===== src/rtl/grey_loader_if.sv =====
// Handshake and memory-port bundle between the greyscale loader, the image
// memory and the pyramid level-0 frame buffer.
interface grey_loader_if #(
  parameter int AW = 14
);
  logic          start_in;
  logic          busy_out;
  logic          done_out;
  logic [AW-1:0] img_addr_out;
  logic [11:0]   img_data_in;
  logic [AW-1:0] grey_addr_out;
  logic [7:0]    grey_data_out;
  logic          grey_valid_out;

  modport master (
    input  start_in, img_data_in,
    output busy_out, done_out, img_addr_out, grey_addr_out, grey_data_out, grey_valid_out
  );

  modport slave (
    output start_in, img_data_in,
    input  busy_out, done_out, img_addr_out, grey_addr_out, grey_data_out, grey_valid_out
  );
endinterface


===== src/rtl/grey_loader.sv =====
// Start/done sequencer: reads one RGB444 frame in raster order, converts each
// pixel to 8-bit luma and writes it to level 0 of the pyramid frame buffer.
module grey_loader #(
  parameter int WIDTH      = 128,
  parameter int HEIGHT     = 128,
  parameter int RD_LATENCY = 2
) (
  input  logic          clk_100mhz,
  input  logic          sys_rst,
  grey_loader_if.master bus
);
  localparam int N         = WIDTH * HEIGHT;
  localparam int AW        = $clog2(N);
  localparam int DRAIN_LEN = RD_LATENCY + 2;
  localparam int DW        = $clog2(DRAIN_LEN + 1);
  // Read latency plus the two conversion stages.
  localparam int STG       = RD_LATENCY + 2;

  typedef enum logic [1:0] {IDLE, READ, DRAIN} state_t;

  state_t        state, state_nx;
  logic [AW-1:0] rd_addr, rd_addr_nx;
  logic [DW-1:0] drn_cnt, drn_cnt_nx;
  logic          done_q, done_nx;

  logic [STG:0]         vld_pipe;
  logic [STG:0][AW-1:0] addr_pipe;

  logic [7:0]  r8, g8, b8;
  logic [15:0] p_r, p_g, p_b, lum_sum;
  logic [7:0]  grey_q;

  always_ff @(posedge clk_100mhz) begin
    if (sys_rst) begin
      state   <= IDLE;
      rd_addr <= '0;
      drn_cnt <= '0;
      done_q  <= 1'b0;
    end else begin
      state   <= state_nx;
      rd_addr <= rd_addr_nx;
      drn_cnt <= drn_cnt_nx;
      done_q  <= done_nx;
    end
  end

  always_comb begin
    state_nx   = state;
    rd_addr_nx = rd_addr;
    drn_cnt_nx = drn_cnt;
    done_nx    = 1'b0;
    case (state)
      IDLE: begin
        rd_addr_nx = '0;
        drn_cnt_nx = '0;
        if (bus.start_in) state_nx = READ;
      end
      READ: begin
        if (rd_addr == AW'(N - 1)) begin
          state_nx   = DRAIN;
          rd_addr_nx = '0;
          drn_cnt_nx = '0;
        end else begin
          rd_addr_nx = rd_addr + 1'b1;
        end
      end
      DRAIN: begin
        // Hold until the last issued pixel has left the conversion pipe.
        if (drn_cnt == DW'(DRAIN_LEN - 1)) begin
          state_nx = IDLE;
          done_nx  = 1'b1;
        end else begin
          drn_cnt_nx = drn_cnt + 1'b1;
        end
      end
      default: state_nx = IDLE;
    endcase
  end

  // Slot 0 tracks the registered read address; slot RD_LATENCY lines up with
  // img_data_in and slot STG with the registered grey output.
  always_ff @(posedge clk_100mhz) begin
    if (sys_rst) begin
      vld_pipe  <= '0;
      addr_pipe <= '0;
    end else begin
      vld_pipe  <= {vld_pipe[STG-1:0], state_nx == READ};
      addr_pipe <= {addr_pipe[STG-1:0], rd_addr_nx};
    end
  end

  assign r8 = {bus.img_data_in[11:8], bus.img_data_in[11:8]};
  assign g8 = {bus.img_data_in[7:4],  bus.img_data_in[7:4]};
  assign b8 = {bus.img_data_in[3:0],  bus.img_data_in[3:0]};

  // Weights sum to 256, so a full-scale pixel lands exactly on 65280.
  assign lum_sum = p_r + p_g + p_b;

  always_ff @(posedge clk_100mhz) begin
    if (sys_rst) begin
      p_r    <= '0;
      p_g    <= '0;
      p_b    <= '0;
      grey_q <= '0;
    end else begin
      p_r    <= 16'(r8) * 16'd77;
      p_g    <= 16'(g8) * 16'd150;
      p_b    <= 16'(b8) * 16'd29;
      grey_q <= lum_sum[15:8];
    end
  end

  assign bus.busy_out       = (state != IDLE);
  assign bus.done_out       = done_q;
  assign bus.img_addr_out   = rd_addr;
  assign bus.grey_addr_out  = addr_pipe[STG];
  assign bus.grey_data_out  = grey_q;
  assign bus.grey_valid_out = vld_pipe[STG];
endmodule

===== src/flat_wrapper.sv =====
// flat-port wrapper written by rule: the top's interface ports become plain ports
module grey_loader_flat 
#(
  parameter int WIDTH      = 128,
  parameter int HEIGHT     = 128,
  parameter int RD_LATENCY = 2
)
  (clk_100mhz, sys_rst, bus_start_in, bus_img_data_in, bus_busy_out, bus_done_out, bus_img_addr_out, bus_grey_addr_out, bus_grey_data_out, bus_grey_valid_out);
  grey_loader_if bus_i ();
  input  logic clk_100mhz;
  input  logic sys_rst;
  input wire logic [$bits(bus_i.start_in)-1:0] bus_start_in;
  input wire logic [$bits(bus_i.img_data_in)-1:0] bus_img_data_in;
  output wire logic [$bits(bus_i.busy_out)-1:0] bus_busy_out;
  output wire logic [$bits(bus_i.done_out)-1:0] bus_done_out;
  output wire logic [$bits(bus_i.img_addr_out)-1:0] bus_img_addr_out;
  output wire logic [$bits(bus_i.grey_addr_out)-1:0] bus_grey_addr_out;
  output wire logic [$bits(bus_i.grey_data_out)-1:0] bus_grey_data_out;
  output wire logic [$bits(bus_i.grey_valid_out)-1:0] bus_grey_valid_out;
  assign bus_i.start_in = bus_start_in;
  assign bus_i.img_data_in = bus_img_data_in;
  assign bus_busy_out = bus_i.busy_out;
  assign bus_done_out = bus_i.done_out;
  assign bus_img_addr_out = bus_i.img_addr_out;
  assign bus_grey_addr_out = bus_i.grey_addr_out;
  assign bus_grey_data_out = bus_i.grey_data_out;
  assign bus_grey_valid_out = bus_i.grey_valid_out;
  grey_loader #(.WIDTH(WIDTH), .HEIGHT(HEIGHT), .RD_LATENCY(RD_LATENCY)) u_core (.clk_100mhz(clk_100mhz), .sys_rst(sys_rst), .bus(bus_i));
endmodule

===== config.mk =====
export PLATFORM = asap7
export DESIGN_NAME = grey_loader_flat
export DESIGN_NICKNAME = d
export VERILOG_FILES = /design/src/rtl/grey_loader_if.sv /design/src/rtl/grey_loader.sv /design/src/flat_wrapper.sv
export SDC_FILE = /design/constraint.sdc
export NUM_CORES = 1
export LEC_CHECK = 0
export ABC_AREA = 1
export BUFFER_PORTS_ARGS = -buffer_cell BUFx4_ASAP7_75t_R
export CAP_MARGIN = 20
export CORE_UTILIZATION = 60
export CORNER = WC
export CTS_CLUSTER_DIAMETER = 25
export CTS_CLUSTER_SIZE = 16
export DETAILED_ROUTE_END_ITERATION = 8
export GPL_TIMING_DRIVEN = 1
export PLACE_DENSITY_LB_ADDON = 0.2
export SLEW_MARGIN = 20
export SYNTH_ARGS = -nofsm -noshare
export SYNTH_HDL_FRONTEND = slang
export SYNTH_SLANG_ARGS = --single-unit

===== constraint.sdc =====
# times in ps, capacitances in fF
create_clock -name clk_100mhz -period 1410 [get_ports clk_100mhz]
set_clock_uncertainty 10 [all_clocks]
set_input_delay 70.5 -clock clk_100mhz [delete_from_list [all_inputs] [get_ports clk_100mhz]]
set_output_delay 70.5 -clock clk_100mhz [all_outputs]
set_load 0.5 [all_outputs]

==> reports/qor.yml, run 1 <==
hpwl_um: 954
async_reset_ff_frac: 0
min_from: "bus_img_data_in[8]"
ys_ff_latch: 131
synth_most_common_cell: "DFFHQNx1"
track_usage: 0.0809
placed_cell_area_um2: 91.5
clockRootBuffer: "BUFx4"
num-fill-cells: 700
worstMarginPinSlew_ps: 237
gr-total-overflow: 0
io_buffers: 53
first_iter_violations: 68
synth_top_area_cell: "DFFHQNx1"
critPathArrivalTime_ps: 627
netlist_instances: 705
syn-cell-area_um2: 89.0
syn-num-nets: 734
io-pin-count: 54
nNetsFinal: 739
yosysSeqAreaShare: 0.429
ys_top_cells_by_count: "DFFHQNx1 (131), NOR2x1 (120), INVx1 (115)"
first_pass_iters: 4
critPathKind: "register to register"
synth_ff_type: "DFFHQNx1"
drc: 0
critPathMaxFanout: 5
top_layer: "M5"
cap_violations: 0
fmax_mhz: 1840
ant_nets: 0
final-seq-area_um2: 38.2
grt_max_degree: 56
postCtsSetupBuffers: 0
wl_m3_um: 620
crit_path_end_kind: "register"
rsz0062_at_grt: "no"
finalMaxSlewViolations: 0
hold_viol: 0
worst_setup_path_start_kind: "register"
multi_input_area_um2: 39.7
grt_pass1_wl_um: 2070
synth.distinct_cells: 33
wl_m4_um: 80
maxSlewHeadroom: 0.259
synth_top_area_frac: 0.429
synth.avg_cell_area_um2: 0.126
clk_latency_ps: 123
cts_tree: "done"
min_period_over_period: 0.385
critical_path.startpoint: "u_core.p_g[8]"
min_path_type: "input port to register"
htree_levels: 4
vias: 4962
vias_per_cell: 6.12
leakage_nw: 1210
area_growth_pct: 11.7
cts.clk_slew.worst_paths_ps: 24
std_cell_rows: 44
drive_gt1_frac: 0.256
gp_congestion: 0.564
yosys-top-cells-area: "DFFHQNx1 (43%), NOR2x1 (12%), BUFx2 (5.8%)"
r2r_start: "u_core.p_g[8]"
grt_pass1_vias: 4731
peakVddDrop_mv: 0.911
clock_sinks: 131
period_needed_ps: 543
antenna_cells: 0
fin_area_um2: 99.4
yosysWarnings: 1
cp.required_ps: 1494
core-area_um2: 144
status: "finished clean"
drt-wirelength-per-cell_um: 1.52
drt_wl_total_um: 1240
initial_core_util: 0.616
setup_viol: 0
die_x_um: 14.2
drt-m2-wl_um: 492
cts_buffer_depth: 2
numCtsBuffers: 17
die_h_um: 14.2
power.density_nw_per_um2: 2370
tns_ps: 0
die_area_um2: 201
## flip-flops by register name (all words and copies together), names as in the netlist
register	count
u_core.addr_pipe	42
u_core.bus.done_out	1
u_core.bus.grey_addr_out	14
u_core.bus.grey_data_out	8
u_core.bus.img_addr_out	14
u_core.drn_cnt	3
u_core.p_b	13
u_core.p_g	15
u_core.p_r	15
u_core.state	1
u_core.vld_pipe	5
## cells in the final DEF, fill, tap and decap left out, drive strengths merged, types with 18 or more instances in the layout
| master | count |
|---|---|
| INV | 127 |
| BUF | 81 |
| AOI21 | 21 |
| NOR2 | 124 |
| AND2 | 26 |
| AO21 | 39 |
| AND3 | 22 |
| NAND2 | 32 |
| OA21 | 18 |
| DFFHQN | 131 |
## critical path: stages (launching register included)
cell and delay [ps]:
DFFHQNx1 75, INVx1 26, FAx1 105, XOR2x2 82, INVx1 20, NOR2x1 32, AO21x1 50, AO21x1 35
NOR2x1 22, AO21x1 38, AOI21x1 18
## routing by layer
metal	GRT usage	vias to the layer above
M1	-	2109
M2	0.172	2619
M3	0.162	189
M4	0.0288	45
M5	0.0324	0
M6	0	0
M7	0	-
## cell families after synthesis
kind of cell,share of synthesized area
AND/OR/NAND/NOR,0.233
adder cells (fa/ha/maj),0.0336
AO/OA/AOI/OAI,0.138
flip-flops,0.429
buffers and inverters,0.124
XOR/XNOR,0.0415
## path summary, 6_finish.rpt
check | end | slack [ps] | depth (start not counted)
hold reg to reg | u_core.bus.grey_addr_out[5] | 54 | 1
setup reg to reg | u_core.bus.grey_data_out[6] | 867 | 10
hold / removal | u_core.p_r[6] | 6 | 2
setup / recovery | u_core.bus.grey_data_out[6] | 867 | 10
## power breakdown
group	internal, mW	total [mW]	switching [mW]
Combinational	0.0171	0.0383	0.0205
Sequential	0.0911	0.0929	0.00141
Clock	0.0633	0.104	0.0410
Total	0.171	0.236	0.0629
## final cells by class
class,instances,area share
Tap cell,88,0.0258
Clock buffer,21,0.0491
Timing Repair Buffer,60,0.0598
Inverter,122,0.0556
Multi-Input combinational cell,378,0.400
Clock inverter,11,0.0258
Sequential cell,131,0.384
## per-stage QoR
| step | hold WS, ps | power [mW] | worst slack (ps) | cells | util |
|---|---|---|---|---|---|
| 2_1_floorplan | 61.7 | 0.129 | 901 | 705 | - |
| 3_3_place_gp | 61.7 | 0.133 | 886 | 773 | 0.634 |
| 3_5_place_dp | 62.1 | 0.134 | 875 | 773 | 0.634 |
| 4_1_cts | 2.16 | 0.237 | 863 | 810 | 0.688 |
| 5_1_grt | 1.38 | 0.242 | 835 | 811 | 0.689 |
| 6_report | 6.49 | 0.236 | 867 | 811 | 0.689 |
## what timing repair did
action / 4_1_cts / 5_1_grt
hold endpoints to repair: 5 / 1
gates resized for setup: 0 / 0
hold buffers: 5 / 1
Note: power is estimated with default switching activity, not from simulation.
==> run 2, diff against run 1 <==
==> constraint.sdc (replaced) <==
# times in ps, capacitances in fF
create_clock -name clk_100mhz -period 510 [get_ports clk_100mhz]
set_clock_uncertainty 10 [all_clocks]
set_input_delay 25.5 -clock clk_100mhz [delete_from_list [all_inputs] [get_ports clk_100mhz]]
set_output_delay 25.5 -clock clk_100mhz [all_outputs]
set_load 0.5 [all_outputs]
==> run 2 against run 1 <==
Effect of this change:
- the flow now finishes with violations (setup timing)
- register-to-register slack lost 870 ps
- worst hold slack worse by 0.42 ps
- clock-buffer cell count unchanged
- sequential power grew to 2.8 times the previous value
- combinational power grew to 3.1 times the previous value
- routed wire length rose by 4.8%
- non-clock buffer count is 65 higher
- sequential cell count did not move
- die area unchanged
- cell count grew 8.0%
- worst setup slack worse by 870 ps
- total power grew to 2.7 times the previous value
- critical path type unchanged
- critical endpoint is now u_core.bus.grey_data_out[4]
==> reports/qor.yml, run 2 (synthesized netlist as in run 1, its figures left out) <==
switching_share: 0.271  # +0.00397
cap_violations: 0  # unchanged
cts_tree: "done"
drive_gt1_frac: 0.327  # +0.0715
track_usage: 0.0857  # +0.00476
nNetsFinal: 804  # +8.8%
critPathArrivalTime_ps: 599  # -28 ps
p_switching_uw: 172  # +170%
place_ws_ps: -10.1  # -885 ps
p_total_uw: 635  # +170%
maxSlewHeadroom: 0.448  # +0.189
final-seq-area_um2: 38.2  # unchanged
finalMaxSlewViolations: 0  # unchanged
std_cell_rows: 44  # unchanged
min_path_type: "input port to register"
worstMarginPinSlew_ps: 177  # -60.5 ps
antenna_cells: 0  # unchanged
htree_levels: 4  # unchanged
regMostFlops: "u_core.addr_pipe"
cts.clk_slew.worst_paths_ps: 24  # about the same
placed_cell_area_um2: 93.0  # +1.6%
hpwl_um: 964  # +1.0%
clk_latency_ps: 123  # about the same
busiest_layer: "M2"
setup_viol: 1  # +1
clockRootBuffer: "BUFx4"
min_period_over_period: 1.00  # +0.616
largest_reg_flops: 42  # unchanged
whs_path_depth: 6  # +4
first_pass_iters: 4  # unchanged
ant_nets: 0  # unchanged
peakVddDrop_mv: 2.16  # +140%
hold_viol: 0  # unchanged
die_h_um: 14.2  # unchanged
setup_slack_ps: -0.884  # -868 ps
gp_congestion: 0.574  # +1.8%
cts_buffer_depth: 2  # unchanged
worst_setup_path_start_kind: "register"
gr-total-overflow: 0  # unchanged
vias_per_cell: 5.98  # -2.2%
internal_power_uw: 461  # +170%
final_cell_mix: "DFFHQNx1 (131), NOR2x1 (119), INVx1 (112)"
grt_pass1_wl_um: 2200  # +6.3%
r2r_cells: 12  # +2
combPwrFrac: 0.188  # +0.025
critPathMaxFanout: 3  # -2
first_iter_violations: 87  # +28%
initial_core_util: 0.616  # unchanged
num-fill-cells: 684  # -2.3%
drt-wirelength-per-cell_um: 1.48  # -3.0%
drc: 0  # unchanged
drt_wl_total_um: 1290  # +4.8%
grt_max_degree: 49  # -13%
p_seq_frac: 0.404  # +0.010
grt_util_m4: 0.0320  # +0.00322
use_m2: 0.179  # +0.00745
period_needed_ps: 511  # -32.4 ps
violations: "setup timing"
numCtsBuffers: 17  # unchanged
leakage_nw: 1270  # +5.3%
power.density_nw_per_um2: 6110  # +160%
m3_usage: 0.177  # +0.0146
critPathKind: "register to register"
p_clk_frac: 0.408  # -0.035
io_buffers: 53  # unchanged
io-pin-count: 54  # unchanged
cp.required_ps: 598  # -895 ps
reg2reg_slack_ps: -0.9  # -868 ps
final_common_cell: "DFFHQNx1"
vias: 5240  # +5.6%
core-area_um2: 144  # unchanged
rsz0062_at_grt: "yes"
fin_area_um2: 104  # +4.5%
crit_path_end_kind: "register"
status: "finished, violations left"
area_growth_pct: 16.7
clock_sinks: 131  # unchanged
multi_input_area_um2: 39.9  # +0.44%
fmax_mhz: 1960  # +6.3%
top_regs: "u_core.addr_pipe: 42 flops, u_core.p_g: 15 flops, u_core.p_r: 15 flops"
die_x_um: 14.2  # unchanged
grt_pass1_vias: 5084  # +7.5%
die_area_um2: 201  # unchanged
[run 2: metal layers]
layer / part of all wire / wire length (µm)
M2: 0.37 / 485
M6: 0 / 0
M7: 0 / 0
M4: 0.080 / 103
M5: 0.031 / 40
M3: 0.51 / 664
[run 2: repair_timing]
item | CTS | global route
endpoints found under the setup margin | 6 | 8
hold buffers | 43 | 3
pin swaps | 13 | 5
setup buffers | 5 | 0
hold endpoints to repair | 86 | 3
[run 2: worst paths after layout]
kind                         from                          end
max                 u_core.p_r[4]  u_core.bus.grey_data_out[4]
min                       sys_rst              u_core.state[1]
max reg2reg         u_core.p_r[4]  u_core.bus.grey_data_out[4]
min reg2reg  u_core.addr_pipe[49]  u_core.bus.grey_addr_out[7]
[run 2: cell type report]
type                    instances  share of cell area
clock buffers                  21              0.0417
clock inverters                11              0.0240
inverters                     122              0.0535
multi-input cells             378               0.384
flip-flops and latches        131               0.368
well taps                      88              0.0247
repair buffers                125               0.104
[run 2: per-stage QoR]
step           setup TNS [ps]   util  cells  hold WS, ps
2_1_floorplan               0      -    705         30.8
4_1_cts                 -1.57  0.718    873        0.560
6_report               -0.884  0.720    876         6.07
3_5_place_dp            -21.6  0.644    793         62.1
5_1_grt                  -140  0.720    876        0.158
3_3_place_gp                0  0.644    793         61.7
[run 2: power groups by stage]
stage | logic [mW] | registers [mW] | clock network [mW]
2_1_floorplan | 0.0905 | 0.264 | 0
3_3_place_gp | 0.108 | 0.264 | 0
3_5_place_dp | 0.110 | 0.264 | 0
4_1_cts | 0.119 | 0.256 | 0.262
5_1_grt | 0.126 | 0.256 | 0.270
6_report | 0.119 | 0.256 | 0.259
[run 2: worst max-delay path: stages (launching register included)]
cell and delay [ps]:
DFFHQNx1 78, INVx1 27, FAx1 82, NOR2x1 50, BUFx3 41, AOI21x1 20, OAI21x1 23, AOI21x1 25
INVx1 21, AO21x2 46, AOI21x1 25, OAI21x1 20, NOR2x1 20
==> run 3, diff against run 2 <==
--- a/config.mk
+++ b/config.mk
@@ -7,8 +7,7 @@
 export LEC_CHECK = 0
 export ABC_AREA = 1
 export BUFFER_PORTS_ARGS = -buffer_cell BUFx4_ASAP7_75t_R
-export CAP_MARGIN = 20
-export CORE_UTILIZATION = 60
+export CORE_UTILIZATION = 50
 export CORNER = WC
 export CTS_CLUSTER_DIAMETER = 25
 export CTS_CLUSTER_SIZE = 16
==> run 3 against run 2 <==
Effect of this change:
- sequential cell count stayed put
- largest power group is now sequential cells
- sequential power hardly changed
- the run now ends clean
- largest cell class unchanged
- clock power is 6% lower
- global-route usage is 1.3 points lower
- highest routed layer unchanged
- via count is 0.84% lower
- clock-buffer cell count is 1 lower
==> reports/qor.yml, run 3 (synthesized netlist as in run 1, its figures left out) <==
clk_latency_ps: 124  # about the same
initial_core_util: 0.506  # -0.110
fin_area_um2: 104  # +0.13%
drt_wl_total_um: 1310  # +0.93%
rsz0062_at_grt: "yes"
gr-total-overflow: 0  # unchanged
min_period_over_period: 0.997  # -0.00480
die_area_um2: 235  # +17%
top_regs: "u_core.addr_pipe: 42 flops, u_core.p_g: 15 flops, u_core.p_r: 15 flops"
final_cell_mix: "DFFHQNx1 (131), NOR2x1 (120), INVx1 (110)"
crit_path_cell_trace: "INVx1 -> FAx1 -> XNOR2x2 -> INVx2 -> AO21x1 -> AO21x1 -> AO21x1 -> NOR2x1 -> AO21x1 -> AOI21x1"
whs_endpoint: "u_core.p_b[11]"
first_iter_violations: 92  # +5.7%
critPathMaxStageDelay_ps: 92  # +10 ps
maxSlewHeadroom: 0.484  # +0.0360
drt-wirelength-per-cell_um: 1.45  # -1.5%
clock_sinks: 131  # unchanged
first_pass_iters: 4  # unchanged
status: "finished clean"
drive_gt1_frac: 0.333  # +0.00509
numCtsBuffers: 17  # unchanged
r2r_start: "u_core.p_r[9]"
ant_nets: 0  # unchanged
reg2reg_slack_ps: 2  # +2 ps
crit_path_end_kind: "register"
period_needed_ps: 508  # -2.45 ps
min_from: "bus_img_data_in[2]"
multi_input_area_um2: 39.7  # -0.44%
critPathMaxFanout: 3  # unchanged
die_h_um: 15.3  # +8.2%
finalMaxSlewViolations: 0  # unchanged
cp_num_buf_inv: 2  # -1
antenna_cells: 0  # unchanged
die_x_um: 15.3  # +8.2%
grt_util_m4: 0.0307  # -0.00135
track_usage: 0.0728  # -0.0129
clockRootBuffer: "BUFx4"
fmax_mhz: 1970  # +0.48%
worstMarginPinSlew_ps: 165  # -11.5 ps
grt_max_degree: 55  # +12%
area_growth_pct: 16.9
largest_reg_flops: 42  # unchanged
path_common_cell: "AO21x1"
regMostFlops: "u_core.addr_pipe"
cts_buffer_depth: 2  # unchanged
instances_no_fill: 898  # +2.5%
leakage_nw: 1280  # +0.65%
nNetsFinal: 817  # +1.6%
critPathArrivalTime_ps: 592  # -7 ps
cap_violations: 0  # unchanged
setup_viol: 0  # -1
r2r_end: "u_core.bus.grey_data_out[6]"
holdWs_ps: 4.30  # -1.77 ps
busiest_layer: "M2"
use_m2: 0.160  # -0.0196
std_cell_rows: 49  # +11%
critPathSlowestCell: "FAx1"
io-pin-count: 54  # unchanged
cts.clk_slew.worst_paths_ps: 23  # about the same
cts_tree: "done"
p_total_uw: 622  # -2.0%
core-area_um2: 176  # +22%
whs_path_depth: 4  # -2
gp_congestion: 0.581  # +1.1%
utilization: 0.592  # -0.128
hpwl_um: 982  # +1.9%
critPathKind: "register to register"
htree_levels: 4  # unchanged
r2r_cells: 10  # -2
final_common_cell: "DFFHQNx1"
io_buffers: 53  # unchanged
vias: 5196  # -0.84%
critPathTopFamily: "compound AO/OA/AOI/OAI gates"
final-seq-area_um2: 38.2  # unchanged
worst_setup_path_start_kind: "register"
hold_viol: 0  # unchanged
placed_cell_area_um2: 93.8  # +0.83%
drc: 0  # unchanged
min_path_type: "input port to register"
m3_usage: 0.144  # -0.0330
grt_pass1_wl_um: 2200  # about the same
peakVddDrop_mv: 2.29  # +6.3%
num-fill-cells: 879  # +29%
cp.required_ps: 594  # -4 ps
dp_cells: 809  # +2.0%
power.density_nw_per_um2: 5980  # -2.2%
vias_per_cell: 5.79  # -3.3%
grt_pass1_vias: 5024  # -1.2%
-- run 3: cell types whose count changed in the layout (fill, tap and decap cells not counted), sizes merged --
cell / change
INV: +3
CKINVDC: -3
BUF: +12
-- run 3: worst max-delay path by stage --
stage,end,slack (ps),start,cells past startpoint
floorplan,u_core.bus.grey_data_out[6],1,u_core.p_g[9],10
global placement,u_core.bus.grey_data_out[6],3,u_core.p_r[9],10
detailed placement,u_core.bus.grey_data_out[4],-5,u_core.p_b[4],12
CTS,u_core.bus.grey_data_out[6],-2,u_core.p_r[9],10
global route,u_core.bus.grey_data_out[4],-23,u_core.p_r[5],11
finish,u_core.bus.grey_data_out[6],2,u_core.p_r[9],10
-- run 3: final cells by class --
class                           count  area share
Timing Repair Buffer              138       0.114
Clock inverter                     11      0.0167
Inverter                          122      0.0537
Clock buffer                       20      0.0388
Tap cell                           98      0.0275
Multi-Input combinational cell    378       0.382
Sequential cell                   131       0.367
-- run 3: worst reg2reg max path, stage delays in order, from the launching register on --
cell	delay (ps)
DFFHQNx1	77
INVx1	27
FAx1	92
XNOR2x2	81
INVx2	16
AO21x1	35
AO21x1	32
AO21x1	32
NOR2x1	22
AO21x1	37
AOI21x1	18
-- run 3: layer usage --
layer,wire length [µm],vias up
M2,527,2679
M5,30,0
M1,-,2264
M7,0,-
M4,110,39
M6,0,0
M3,637,214
-- run 3: what timing repair did --
action | CTS | global route
endpoints found under the hold margin | 58 | 0
hold buffers | 47 | 0
pin swaps | 8 | 12
setup endpoints to repair | 3 | 8
setup buffers | 4 | 7
-- run 3: through the flow --
stage	setup slack, ps	TNS, ps
after floorplan	1.30	0
after global placement	2.78	0
after detailed placement	-5.01	-7.07
after CTS	-2.18	-2.18
after global routing	-23.2	-115
final	1.56	0
-- run 3: power by group --
group	switching, mW	total, mW	internal [mW]
registers	0.00392	0.256	0.252
clock network	0.103	0.243	0.140
logic	0.0607	0.122	0.0606
